### src/rtl/line_scanout.sv
// Line-cache read side: fetches a packed pixel line from the BRAM byte port
// and shifts it out MSB-first as PIX_W-bit pixels paced by pix_en.
module line_scanout #(
    parameter int ADDR_W     = 8,
    parameter int LINE_BYTES = 40,
    parameter int PIX_W      = 4,
    parameter int RD_LAT     = 2
) (
    input  logic              sys_clk,
    input  logic              sys_rst_n,
    input  logic              line_start,
    input  logic [ADDR_W-1:0] line_base,
    input  logic              pix_en,
    output logic              ram_ce,
    output logic [ADDR_W-1:0] ram_addr,
    input  logic [7:0]        ram_dout,
    output logic [PIX_W-1:0]  pixel,
    output logic              busy,
    output logic              done,
    output logic              underrun
);
    localparam int PPB  = 8 / PIX_W;
    localparam int NPIX = LINE_BYTES * PPB;
    localparam int BI_W = $clog2(LINE_BYTES + 1);
    localparam int PC_W = $clog2(NPIX + 1);
    localparam int SC_W = $clog2(PPB);

    typedef enum logic [1:0] {IDLE, PRIME, RUN} state_t;

    state_t            state;
    logic [ADDR_W-1:0] fetch_addr;
    logic [BI_W-1:0]   bytes_issued;
    logic [PC_W-1:0]   pix_cnt;
    logic [RD_LAT-1:0] vpipe;
    logic [7:0]        shifter;
    logic [7:0]        next_byte;
    logic [SC_W-1:0]   shift_cnt;
    logic              sh_valid;
    logic              next_valid;

    logic arrive;
    logic in_flight;
    logic issue;
    logic pix_tick;
    logic consume;
    logic last_pix;
    logic sh_empty_nxt;
    logic line_end;

    always_comb begin
        arrive       = vpipe[RD_LAT-1];
        in_flight    = ram_ce | (|vpipe);
        pix_tick     = (state != IDLE) && pix_en;
        consume      = (state == RUN) && pix_en && sh_valid;
        last_pix     = consume && (shift_cnt == SC_W'(PPB - 1));
        sh_empty_nxt = !sh_valid || (last_pix && !next_valid);
        line_end     = pix_tick && (pix_cnt == PC_W'(NPIX - 1));
        issue        = 1'b0;
        if (state == PRIME)
            issue = (bytes_issued == BI_W'(1)) && (LINE_BYTES > 1);
        else if (state == RUN)
            issue = !next_valid && !in_flight &&
                    (bytes_issued < BI_W'(LINE_BYTES));
    end

    always_ff @(posedge sys_clk or negedge sys_rst_n) begin
        if (!sys_rst_n) begin
            state        <= IDLE;
            ram_ce       <= 1'b0;
            ram_addr     <= '0;
            pixel        <= '0;
            busy         <= 1'b0;
            done         <= 1'b0;
            underrun     <= 1'b0;
            fetch_addr   <= '0;
            bytes_issued <= '0;
            pix_cnt      <= '0;
            vpipe        <= '0;
            shifter      <= '0;
            next_byte    <= '0;
            shift_cnt    <= '0;
            sh_valid     <= 1'b0;
            next_valid   <= 1'b0;
        end else begin
            done   <= 1'b0;
            ram_ce <= 1'b0;
            if (line_start) begin
                // abort anything in progress; stale reads die with vpipe
                state        <= PRIME;
                busy         <= 1'b1;
                underrun     <= 1'b0;
                pixel        <= '0;
                ram_ce       <= 1'b1;
                ram_addr     <= line_base;
                fetch_addr   <= line_base + 1'b1;
                bytes_issued <= BI_W'(1);
                pix_cnt      <= '0;
                vpipe        <= '0;
                shifter      <= '0;
                next_byte    <= '0;
                shift_cnt    <= '0;
                sh_valid     <= 1'b0;
                next_valid   <= 1'b0;
            end else if (state == IDLE) begin
                pixel <= '0;
            end else begin
                vpipe <= RD_LAT'({vpipe, ram_ce});
                if (issue) begin
                    ram_ce       <= 1'b1;
                    ram_addr     <= fetch_addr;
                    fetch_addr   <= fetch_addr + 1'b1;
                    bytes_issued <= bytes_issued + 1'b1;
                end
                if (pix_tick) begin
                    pix_cnt <= pix_cnt + 1'b1;
                    if (consume) begin
                        pixel <= shifter[7 -: PIX_W];
                    end else begin
                        pixel    <= '0;
                        underrun <= 1'b1;
                    end
                end
                if (last_pix) begin
                    shift_cnt <= '0;
                    if (next_valid) begin
                        shifter    <= next_byte;
                        next_valid <= 1'b0;
                    end else begin
                        sh_valid <= 1'b0;
                    end
                end else if (consume) begin
                    shifter   <= shifter << PIX_W;
                    shift_cnt <= shift_cnt + 1'b1;
                end
                // data landing on an empty shifter waits for the next strobe
                if (arrive) begin
                    if (sh_empty_nxt) begin
                        shifter   <= ram_dout;
                        sh_valid  <= 1'b1;
                        shift_cnt <= '0;
                    end else begin
                        next_byte  <= ram_dout;
                        next_valid <= 1'b1;
                    end
                end
                if (state == PRIME && arrive)
                    state <= RUN;
                if (line_end) begin
                    state <= IDLE;
                    busy  <= 1'b0;
                    done  <= 1'b1;
                    vpipe <= '0;
                end
            end
        end
    end

endmodule

### config.mk
export PLATFORM = ihp-sg13g2
export DESIGN_NAME = line_scanout
export DESIGN_NICKNAME = d
export VERILOG_FILES = /design/src/rtl/line_scanout.sv
export SDC_FILE = /design/constraint.sdc
export NUM_CORES = 1
export LEC_CHECK = 0
export BUFFER_PORTS_ARGS = -buffer_cell sg13g2_buf_2
export CAP_MARGIN = 20
export CORE_MARGIN = 20
export CORE_UTILIZATION = 45
export DETAILED_ROUTE_END_ITERATION = 7
export PLACE_DENSITY = 0.68
export SLEW_MARGIN = 15
export SYNTH_ARGS = -nofsm -noshare
export SYNTH_HDL_FRONTEND = slang
export SYNTH_SLANG_ARGS = --single-unit
### constraint.sdc
create_clock -name sys_clk -period 1.3 [get_ports sys_clk]
set_input_delay 0.065 -clock sys_clk [delete_from_list [all_inputs] [get_ports sys_clk]]
set_output_delay 0.065 -clock sys_clk [all_outputs]
set_load 0.02 [all_outputs]
======== After elaboration in Yosys (flattened, before gate mapping) ========
Index checks and enable logic that the tools add are counted.
operators by class
  add/subtract/negate cells ............... 5
  magnitude comparators ................... 1
  eq/ne operators ......................... 7
  mux-type cells .......................... 66
  bitwise operators ....................... 1
  reduce and logical (&&, ||, !) cells .... 28
operator list
  cell                                                              count
  8-bit two-way mux                                                 17
  1-bit two-way mux                                                 32
  7-bit two-way mux                                                 3
  6-bit two-way mux                                                 3
  8-bit by 1-bit adder with 8-bit output (second input constant)    2
  4-bit two-way mux                                                 4
  2-bit two-way mux                                                 7
  2-bit nonzero test                                                5
  1-bit logical AND                                                 9
  2-bit AND reduction                                               4
  7-bit by 1-bit adder with 7-bit output (second input constant)    1
  7-bit == test (second input constant)                             1
  6-bit by 1-bit adder with 6-bit output (second input constant)    1
  6-bit by 1-bit == test with 1-bit output (second input constant)  1
  6-bit less-than comparator (second input constant)                1
  2-bit inequality test (second input constant)                     3
  3-bit AND reduction                                               2
  3-bit nonzero test                                                2
  1-bit zero test                                                   3
  2-bit by 1-bit == test with 1-bit output (second input constant)  1
  2-bit == test (second input constant)                             1
  2-bit zero test                                                   1
  2-bit OR reduction                                                1
  1-bit adder (second input constant)                               1
  other kinds (2)                                                   2
word-level totals
  flip-flop bits (word level) ............. 60
  input bits .............................. 20
  output and inout bits ................... 16

======== Longest topological paths before layout ========
Gate-level depths: netlist of run 1.
  depth after elaboration ................. 10
  gate-level depth with buffers ........... 8
  mapped depth without buffers ............ 5

======== Least setup slack after synthesis of run 1 ========
Ideal clock, no wire load.
  path kind ............................... flip-flop to flip-flop
  start point ............................. reg ram_ce
  end point ............................... reg bytes_issued[3]
  library setup time ...................... 0.118 ns
  arrival time ............................ 1.207 ns
  data required time ...................... 1.182 ns
  path slack .............................. -0.026 ns
  cell stages (with the launch flop) ...... 8
  buffers on the path ..................... 2
  period minus slack after synthesis ...... 1.326 ns
  cells stage by stage .................... dfrbpq_1 nor4_2 nand3_1 a22oi_1 buf_4 buf_8 nand4_1 mux2_1
on the way
  longest elaborated chain between the ends .. 8
ends and longest elaborated chain
  what                                  line  text
  start: declaration                    14    output logic ram_ce,
  start signal: assignment              69    ram_ce <= 1'b0;
  start signal: assignment              86    ram_ce <= 1'b0;
  start signal: assignment              93    ram_ce <= 1'b1;
  1-bit OR                              52    in_flight = ram_ce | (|vpipe);
  1-bit zero test                       62    issue = !next_valid && !in_flight &&
  1-bit logical AND (2 in series)       62
  1-bit two-way mux                     61    else if (state == RUN)
  1-bit two-way mux                     59    if (state == PRIME)
  2-bit nonzero test (no source line)   --
  2-bit AND reduction (no source line)  --
  end signal: assignment                112   bytes_issued <= bytes_issued + 1'b1;
  end: declaration                      32    logic [BI_W-1:0] bytes_issued;
Every way passes these cells.
A chain may end at the register's enable or synchronous reset.

======== Final worst setup path of run 1 ========
  start point ............................. reg vpipe[1]
  end point ............................... reg ram_addr[7]
on the way
  longest elaborated chain between the ends .. 9
ends and longest elaborated chain
  what                                  line  text
  start: declaration                    34    logic [RD_LAT-1:0] vpipe;
  start signal: assignment              107   vpipe <= RD_LAT'({vpipe, ram_ce});
  2-bit OR reduction                    52
  1-bit OR                              52
  1-bit zero test                       62
  1-bit logical AND (2 in series)       62
  1-bit two-way mux                     61
  1-bit two-way mux                     59
  2-bit nonzero test (no source line)   --
  2-bit AND reduction (no source line)  --
  end signal: assignment                94    ram_addr <= line_base;
  end signal: assignment                110   ram_addr <= fetch_addr;
  end: declaration                      15    output logic [ADDR_W-1:0] ram_addr,
Every way passes these cells.

==> results.json, run 1 <==
{
  "status": "finished, violations left",
  "failed_checks": "max-fanout violations",
  "nets": 474,
  "cp_num_buf_inv": 1,
  "finalInstanceArea_um2": 7170,
  "gr-total-overflow": 0,
  "area_delta_synth_final_pct": 24.1,
  "clk_pin_slew_worst_paths_ns": 0.03,
  "core_um2": 12400,
  "start_kind": "flop",
  "cp_max_fo": 8,
  "drt-initial-drc-count": 175,
  "drv_cap": 0,
  "required_ns": 1.52,
  "die_h_um": 153,
  "clock_path_buffers": 2,
  "cts_tree": "built",
  "worst_slew_pin_slew_ns": 0.232,
  "antenna_cells": 0,
  "num-fill-cells": 659,
  "synth-xor-area-share_pct": 5.53,
  "dieArea_um2": 23500,
  "antenna_found_initial": 0,
  "slew_headroom_pct": 90.8,
  "drv_fanout": 1,
  "critPathSlowestCell": "dfrbpq_1",
  "drt_first_pass_iters": 4,
  "final_cells": 467,
  "metal4_usage_pct": 0,
  "fmax_ghz": 0.811,
  "p_per_area_nw_per_um2": 813,
  "criticalPathCategory": "flop to flop",
  "p_leak_nw": 370,
  "fin_skew_ns": 0.00408,
  "final_max_slew_viol_count": 0,
  "globalplace.congestion": 0.508,
  "syn_area_per_cell_um2": 16.7,
  "taps": 0,
  "cts.sinks": 60,
  "hp-start": "ram_dout[2]",
  "placed_cells": 412,
  "hold_viol": 0,
  "final-setup-viol-count": 0,
  "crit_chain": "nor4_2 > nand3_1 > a22oi_1 > buf_4 > mux2_1 > a21o_1",
  "syn_inst": 346,
  "min_period_ns": 1.23,
  "grt_pass1_vias": 2876,
  "die_w_um": 153,
  "synth-compound-area-share_pct": 14.3,
  "ys_warn_count": 1,
  "grt_pass1_wl_um": 17300,
  "remaining_drc_errors": 0,
  "num_rows": 29,
  "synth_simple_gate_area_share_pct": 19.3,
  "routed_via_density": 6.01,
  "io_buffers": 35,
  "initial_utilization_pct": 46.7,
  "vias": 2806,
  "root_buffer": "buf_4",
  "io_pins": 36,
  "end_kind": "flop",
  "cts-htree-levels": 4,
  "syn-cell-area_um2": 5780,
  "worstPathArrival_ns": 1.45,
  "metal2_usage_pct": 16.2,
  "max-vdd-ir-drop_mv": 8.21,
  "grt_max_degree": 17,
  "antenna_left": 0,
  "use_metal3_pct": 10.2,
  "cts_buffers": 17,
  "seq_area_frac_synth_pct": 50.9,
  "critPathLaunch": "vpipe[1]",
  "critPathTopFamily": "simple AND/OR/NAND/NOR gates",
  "wire_per_inst_um": 23.0,
  "track_usage_pct": 6.44,
  "dpl_cell_area_um2": 6320,
  "critPathMaxStageDelay_ns": 0.20,
  "drive_above_1_share_pct": 15.0,
  "synth.net_count": 366,
  "grt_busiest_layer": "Metal2",
  "synthMuxAreaShare_pct": 5.34,
  "clk_latency_ns": 0.33,
  "synth.distinct_cells": 27,
  "reg2reg_from": "vpipe[1]",
  "ys_ff_latch": 60,
  "hold_path_class": "primary input to flop",
  "period_share_pct": 94.9,
  "drt-total-wl_um": 10700,
  "synth_comb_area_leader": "simple AND/OR/NAND/NOR gates",
  "dp_hpwl_um": 7830
}
==> repair_timing <==
action,4_1_cts,5_1_grt
hold buffers,18,1
setup buffers,0,4
setup endpoints to repair,0,31
gates resized for setup,0,5
hold endpoints to repair,30,1
==> cells in the mapped netlist <==
cell | instances | share of area, %
dfrbpq_1 | 60 | 51
o21ai_1 | 38 | 6.0
nand2_1 | 32 | 4.0
nor2_1 | 29 | 3.6
a22oi_1 | 21 | 3.9
inv_1 | 18 | 1.7
buf_1 | 17 | 2.1
mux2_1 | 17 | 5.3
nand3_1 | 13 | 2.0
xnor2_1 | 12 | 3.0
a21oi_1 | 11 | 1.7
xor2_1 | 10 | 2.5
nand2b_1 | 9 | 1.4
nand4_1 | 9 | 1.7
nor2b_1 | 9 | 1.4
a221oi_1 | 7 | 1.8
or2_1 | 7 | 1.1
and2_1 | 6 | 0.94
nor3_1 | 5 | 0.79
a21o_1 | 4 | 0.88
and4_1 | 4 | 1.0
nand3b_1 | 3 | 0.66
buf_2 | 1 | 0.16
buf_4 | 1 | 0.25
buf_8 | 1 | 0.41
nor4_1 | 1 | 0.19
nor4_2 | 1 | 0.38
==> cell families after synthesis <==
family / Yosys count
compound gates: 81
xor+xnor: 22
buf+inv: 38
flops: 60
mux: 17
simple gates: 128
==> cell usage in the layout, fill, tap and decap left out, types with 12 or more instances in the layout <==
cell type       n
a22oi_1        21
buf_1          54
buf_2          45
buf_8          16
dfrbpq_1       57
dlygate4sd3_1  19
inv_1          22
mux2_1         17
nand2_1        32
nand3_1        13
nor2_1         29
o21ai_1        38
xnor2_1        12
==> area by class of cell <==
class | instances | area (um^2) | share of cell area (%)
clock buffers | 28 | 472 | 6.58
inverters | 18 | 98.0 | 1.37
flip-flops and latches | 60 | 2940 | 41.1
multi-input cells | 248 | 2570 | 35.9
clock inverters | 4 | 21.8 | 0.304
repair buffers | 109 | 1060 | 14.8
==> report_power, final <==
group	internal (mW)	total (mW)	switching (mW)
logic	0.630	1.22	0.594
clock network	1.03	1.59	0.561
registers	2.88	3.01	0.134
==> flip-flops by register name, summed over array words and instances, names as in the netlist <==
name / flops
busy: 1
bytes_issued: 6
done: 1
fetch_addr: 8
next_byte: 8
next_valid: 1
pix_cnt: 7
pixel: 4
ram_addr: 8
ram_ce: 1
sh_valid: 1
shift_cnt: 1
shifter: 8
state: 2
underrun: 1
vpipe: 2
==> per-stage QoR <==
step	util [%]	setup slack, ns	power (mW)	hold WS (ns)	TNS (ns)
6_report	58.0	0.0668	5.83	0.280	0
5_1_grt	58.0	-0.0166	6.11	0.245	-0.0190
4_1_cts	57.5	0.00992	5.87	0.00331	0
3_5_place_dp	51.1	0.0330	4.22	0.237	0
3_3_place_gp	51.1	0.0545	4.20	0.235	0
2_1_floorplan	-	0.0267	3.87	0.161	0
==> worst reg2reg max path: stages (launching register included) <==
cell	delay [ns]
dfrbpq_1	0.20
nor4_2	0.18
nand3_1	0.14
a22oi_1	0.15
buf_4	0.17
mux2_1	0.17
a21o_1	0.11
==> layer usage <==
layer | vias up | wire (um) | part of all wire [%]
Metal5 | - | 0 | 0
Metal4 | 0 | 270 | 2.5
Metal2 | 1284 | 5710 | 53
Metal1 | 1487 | - | -
Metal3 | 35 | 4740 | 44
==> final timing paths <==
path                           endpoint  slack, ns  cells past startpoint
hold / removal             next_byte[2]       0.28                      4
min in group asynchronous    next_valid       0.35                      2
setup reg to reg            ram_addr[7]       0.07                      6
max in group asynchronous    pix_cnt[5]       0.50                      4
hold reg to reg                underrun       0.29                      2
setup / recovery            ram_addr[7]       0.07                      6
(Power assumes the default switching activity.)
==> run 2: changes to the inputs <==
- BUFFER_PORTS_ARGS: -buffer_cell sg13g2_buf_2 -> -buffer_cell sg13g2_buf_1
==> results.json, run 2 (synthesized netlist as in run 1, its figures left out) <==
{
  "drv_cap": 0,
  "grt_pass1_wl_um": 17500,
  "criticalPathCategory": "flop to flop",
  "clk_pin_slew_worst_paths_ns": 0.03,
  "final_max_slew_viol_count": 0,
  "drt-total-wl_um": 10800,
  "final_cell_mix": "buf_1, dfrbpq_1, o21ai_1",
  "end_kind": "flop",
  "tns_ns": 0,
  "taps": 0,
  "antenna_left": 0,
  "globalplace.congestion": 0.507,
  "die_h_um": 153,
  "slew_headroom_pct": 89.0,
  "dieArea_um2": 23500,
  "failed_checks": "max-fanout violations",
  "hold_path_class": "primary input to flop",
  "remaining_drc_errors": 0,
  "final-setup-viol-count": 0,
  "dp_hpwl_um": 7910,
  "period_share_pct": 95.0,
  "die_w_um": 153,
  "drt_first_pass_iters": 4,
  "drt-initial-drc-count": 134,
  "nets": 477,
  "clock_path_buffers": 2,
  "clk_latency_ns": 0.33,
  "core_um2": 12400,
  "drive_above_1_share_pct": 8.93,
  "antenna_cells": 0,
  "track_usage_pct": 6.44,
  "placed_cells": 412,
  "initial_utilization_pct": 46.7,
  "area_delta_synth_final_pct": 22.2,
  "gr-total-overflow": 0,
  "final_cells": 459,
  "cts.sinks": 60,
  "final_core_util_pct": 57.1,
  "p_leak_nw": 373,
  "fin_skew_ns": 0.00495,
  "min_period_ns": 1.23,
  "drv_fanout": 1,
  "hold_viol": 0,
  "status": "finished, violations left",
  "vias": 2842,
  "routed_via_density": 6.19,
  "cts_buffers": 17,
  "max-vdd-ir-drop_mv": 10.2,
  "grt_setup_unrepaired": "yes",
  "p_per_area_nw_per_um2": 812,
  "hold_ws_ns": 0.0123,
  "cts_tree": "built",
  "worst_slew_pin_slew_ns": 0.275,
  "worstPathArrival_ns": 1.45,
  "antenna_found_initial": 0,
  "start_kind": "flop",
  "final_common_cell": "buf_1",
  "grt_max_degree": 17,
  "io_buffers": 35,
  "cp_max_fo": 7,
  "cts-htree-levels": 4,
  "root_buffer": "buf_4",
  "num_rows": 29,
  "io_pins": 36,
  "fmax_ghz": 0.810,
  "required_ns": 1.51,
  "grt_pass1_vias": 2907,
  "wire_per_inst_um": 23.6
}
[run 2: cell count changes in the layout (fill, tap and decap cells not counted), sizes merged]
cell         previous run  this run
dlygate4sd3            19        14
buf                   118       115
[run 2: report_power, final]
group / internal, mW / total, mW / switching, mW
sequential: 2.89 / 3.02 / 0.134
combinational: 0.623 / 1.26 / 0.633
clock: 0.934 / 1.46 / 0.521
[run 2: what timing repair did]
item | CTS | global route
hold buffers | 13 | 1
gates resized for setup | 2 | 7
endpoints found under the hold margin | 20 | 1
pin swaps | 1 | 6
setup buffers | 1 | 11
endpoints found under the setup margin | 2 | 34
[run 2: final timing paths]
kind                               from     endpoint  slack [ns]  cells past startpoint
max reg2reg                  next_valid  ram_addr[6]        0.07                      6
min reg2reg                    underrun     underrun        0.29                      2
min                        line_base[4]  ram_addr[4]        0.01                      3
max                          next_valid  ram_addr[6]        0.07                      6
max in group asynchronous     sys_rst_n   shifter[0]        0.90                      3
min in group asynchronous     sys_rst_n  ram_addr[3]        0.07                      1
[run 2: area by class of cell]
type	instances	area, um^2
inverter	18	98.0
fill	676	5310
clock buffer	17	392
timing repair buffer	112	1030
clock inverter	4	21.8
sequential	60	2940
multi-input combinational	248	2580
[run 2: through the flow]
step           power, mW  cell area [um^2]  setup slack, ns
2_1_floorplan       3.87              5780           0.0267
3_3_place_gp        4.18              6290           0.0354
3_5_place_dp        4.21              6290         -0.00504
4_1_cts             5.72              6930           0.0292
5_1_grt             5.96              7060          -0.0109
6_report            5.73              7060           0.0655
[run 2: worst max-delay path, stage by stage (launching register included)]
cell and delay [ns]:
dfrbpq_1 0.20, nor4_2 0.18, nand3_1 0.12, a22oi_1 0.15, buf_2 0.17, mux2_1 0.18, mux2_1 0.11
[run 2: layer usage]
layer   wire, um  vias to the layer above  track usage (%)
Metal1         -                     1489                -
Metal3      4770                       71             10.2
Metal2      5690                     1282             16.2
Metal4       375                        0                0
Metal5         0                        -                0
==> run 3: changes to the inputs <==
- ABC_AREA: unset -> 1
- CORE_UTILIZATION: 45 -> 53
- PLACE_DENSITY: 0.68 -> 0.78
- SLEW_MARGIN: 15 -> unset
==> results.json, run 3 <==
{
  "synth.distinct_cells": 28,
  "fin_skew_ns": 0.00846,
  "antenna_cells": 0,
  "synth-main-ff-cell": "dfrbpq_1",
  "worst_path_most_repeated_cell": "nand2_1",
  "num_rows": 26,
  "reg2reg_to": "shifter[1]",
  "yosysMostFrequentCell": "nand2_1",
  "grt_pass1_wl_um": 16300,
  "initial_utilization_pct": 55.9,
  "grt_pass1_vias": 2756,
  "seq_area_frac_synth_pct": 52.1,
  "critPathMaxStageDelay_ns": 0.23,
  "total_power_mw": 5.76,
  "final_common_cell": "nand2_1",
  "vias": 2716,
  "synth.net_count": 403,
  "cts_buffers": 17,
  "wire_per_inst_um": 21.1,
  "nets": 489,
  "final_max_slew_viol_count": 0,
  "netlist_top_cells_count": "nand2_1, dfrbpq_1, nor2_1, nand3_1, inv_1",
  "syn_inst": 383,
  "max-vdd-ir-drop_mv": 9.81,
  "die_h_um": 143,
  "drt_first_pass_iters": 4,
  "final-setup-viol-count": 0,
  "fmax_ghz": 0.852,
  "syn-cell-area_um2": 5650,
  "p_per_area_nw_per_um2": 870,
  "required_ns": 1.51,
  "clk_latency_ns": 0.34,
  "clk_pin_slew_worst_paths_ns": 0.03,
  "dp_hpwl_um": 7410,
  "cp_num_buf_inv": 1,
  "worst-r2r-setup-slack_ns": 0.13,
  "dieArea_um2": 20500,
  "core_um2": 10100,
  "yosys.area.top_type": "dfrbpq_1",
  "tns_ns": 0,
  "end_kind": "flop",
  "reg2reg_from": "sh_valid",
  "remaining_drc_errors": 0,
  "cts-htree-levels": 4,
  "cts_tree": "built",
  "syn_area_per_cell_um2": 14.7,
  "start_kind": "flop",
  "track_usage_pct": 7.17,
  "failed_checks": "max-fanout violations",
  "p_leak_nw": 256,
  "drt-initial-drc-count": 168,
  "dpl_cell_area_um2": 6020,
  "worstPathArrival_ns": 1.39,
  "drt-total-wl_um": 9950,
  "period_share_pct": 90.3,
  "critPathLaunch": "sh_valid",
  "status": "finished, violations left",
  "criticalPathCategory": "flop to flop",
  "drv_cap": 0,
  "area_delta_synth_final_pct": 17.3,
  "num-fill-cells": 512,
  "synth_top_cell_area_share_pct": 52.1,
  "routed_via_density": 5.77,
  "reg2reg_depth": 9,
  "antenna_found_initial": 0,
  "ys_ff_latch": 60,
  "drive_above_1_share_pct": 8.49,
  "globalplace.congestion": 0.507,
  "drv_fanout": 1,
  "finalInstanceArea_um2": 6620,
  "antenna_left": 0,
  "cts.sinks": 60,
  "hold_path_class": "primary input to async pin",
  "clock_path_buffers": 2,
  "die_w_um": 143,
  "critPathSlowestCell": "dfrbpq_1",
  "hold_ws_ns": 0.0477,
  "grt_setup_unrepaired": "no",
  "io_buffers": 35,
  "hold_viol": 0,
  "crit_chain": "nand2_2 > nand2b_2 > buf_1 > a21oi_1 > nor2b_1 > nor2_1 > nand2_1 > nand3_1 > nand2_1",
  "critPathTopFamily": "simple AND/OR/NAND/NOR gates",
  "taps": 0,
  "gr-total-overflow": 0,
  "synthTopCellsByArea": "dfrbpq_1, nand2_1, nand3_1",
  "min_period_ns": 1.17,
  "grt_max_degree": 17,
  "root_buffer": "buf_4",
  "ys_warn_count": 1,
  "cp_max_fo": 8,
  "slew_headroom_pct": 90.8,
  "worst_slew_pin_slew_ns": 0.231,
  "io_pins": 36,
  "final_cell_mix": "nand2_1, buf_1, dfrbpq_1"
}
run 3: cell count changes after synthesis, moves of 8 or more:
cell	before	now
nand2_1	32	100
inv_1	18	29
nor2b_1	9	20
o21ai_1	38	26
a22oi_1	21	0
nand3_1	13	30
buf_1	17	7
mux2_1	17	1
xor2_1	10	0
xnor2_1	12	4
run 3: timing repair:
action / in CTS / in global routing
hold buffers: 9 / 0
endpoints found under the hold margin: 9 / 0
resized for setup: 0 / 4
setup buffers: 0 / 3
setup endpoints to repair: 0 / 12
run 3: cell type report:
class | count | area (um^2) | area share [%]
repair buffers | 80 | 682 | 10.3
flip-flops and latches | 60 | 2940 | 44.4
clock buffers | 17 | 392 | 5.92
clock inverters | 4 | 21.8 | 0.329
inverters | 32 | 187 | 2.82
multi-input cells | 278 | 2400 | 36.2
run 3: how the worst max path moves through the flow:
stage | end | cells after the start
finish | shifter[1] | 9
global route | shifter[1] | 9
CTS | busy | 6
detailed placement | busy | 6
global placement | shifter[4] | 10
floorplan | shifter[0] | 10
run 3: metal layers:
| metal | routed length (um) | track usage, % |
|---|---|---|
| Metal2 | 5220 | 18.2 |
| Metal3 | 4300 | 11.2 |
| Metal4 | 435 | 0.138 |
| Metal5 | 0 | 0 |
run 3: stage by stage:
stage	util [%]	setup slack, ns	std cells
final	65.6	0.126	471
after global routing	65.6	0.00416	471
after CTS	65.2	0.0404	468
after detailed placement	59.6	0.0557	438
after global placement	59.6	0.115	438
after floorplan	-	0.214	383
run 3: worst reg2reg max path, stage delays in order (launching register included):
cell and delay, ns:
dfrbpq_1 0.23, nand2_2 0.07, nand2b_2 0.12, buf_1 0.15
a21oi_1 0.19, nor2b_1 0.07, nor2_1 0.07, nand2_1 0.05
nand3_1 0.04, nand2_1 0.06
run 3: power by group:
group          total (mW)  internal (mW)  switching (mW)
logic                1.09          0.441           0.646
clock network        1.45          0.935           0.515
registers            3.23           3.06           0.166
total                5.76           4.43            1.33
run 3: kinds of logic after synthesis:
logic type	share of synthesized area, %
compound gates	7.52
xor+xnor	1.03
flops	52.1
simple gates	33.5
mux	0.321
buf+inv	5.62
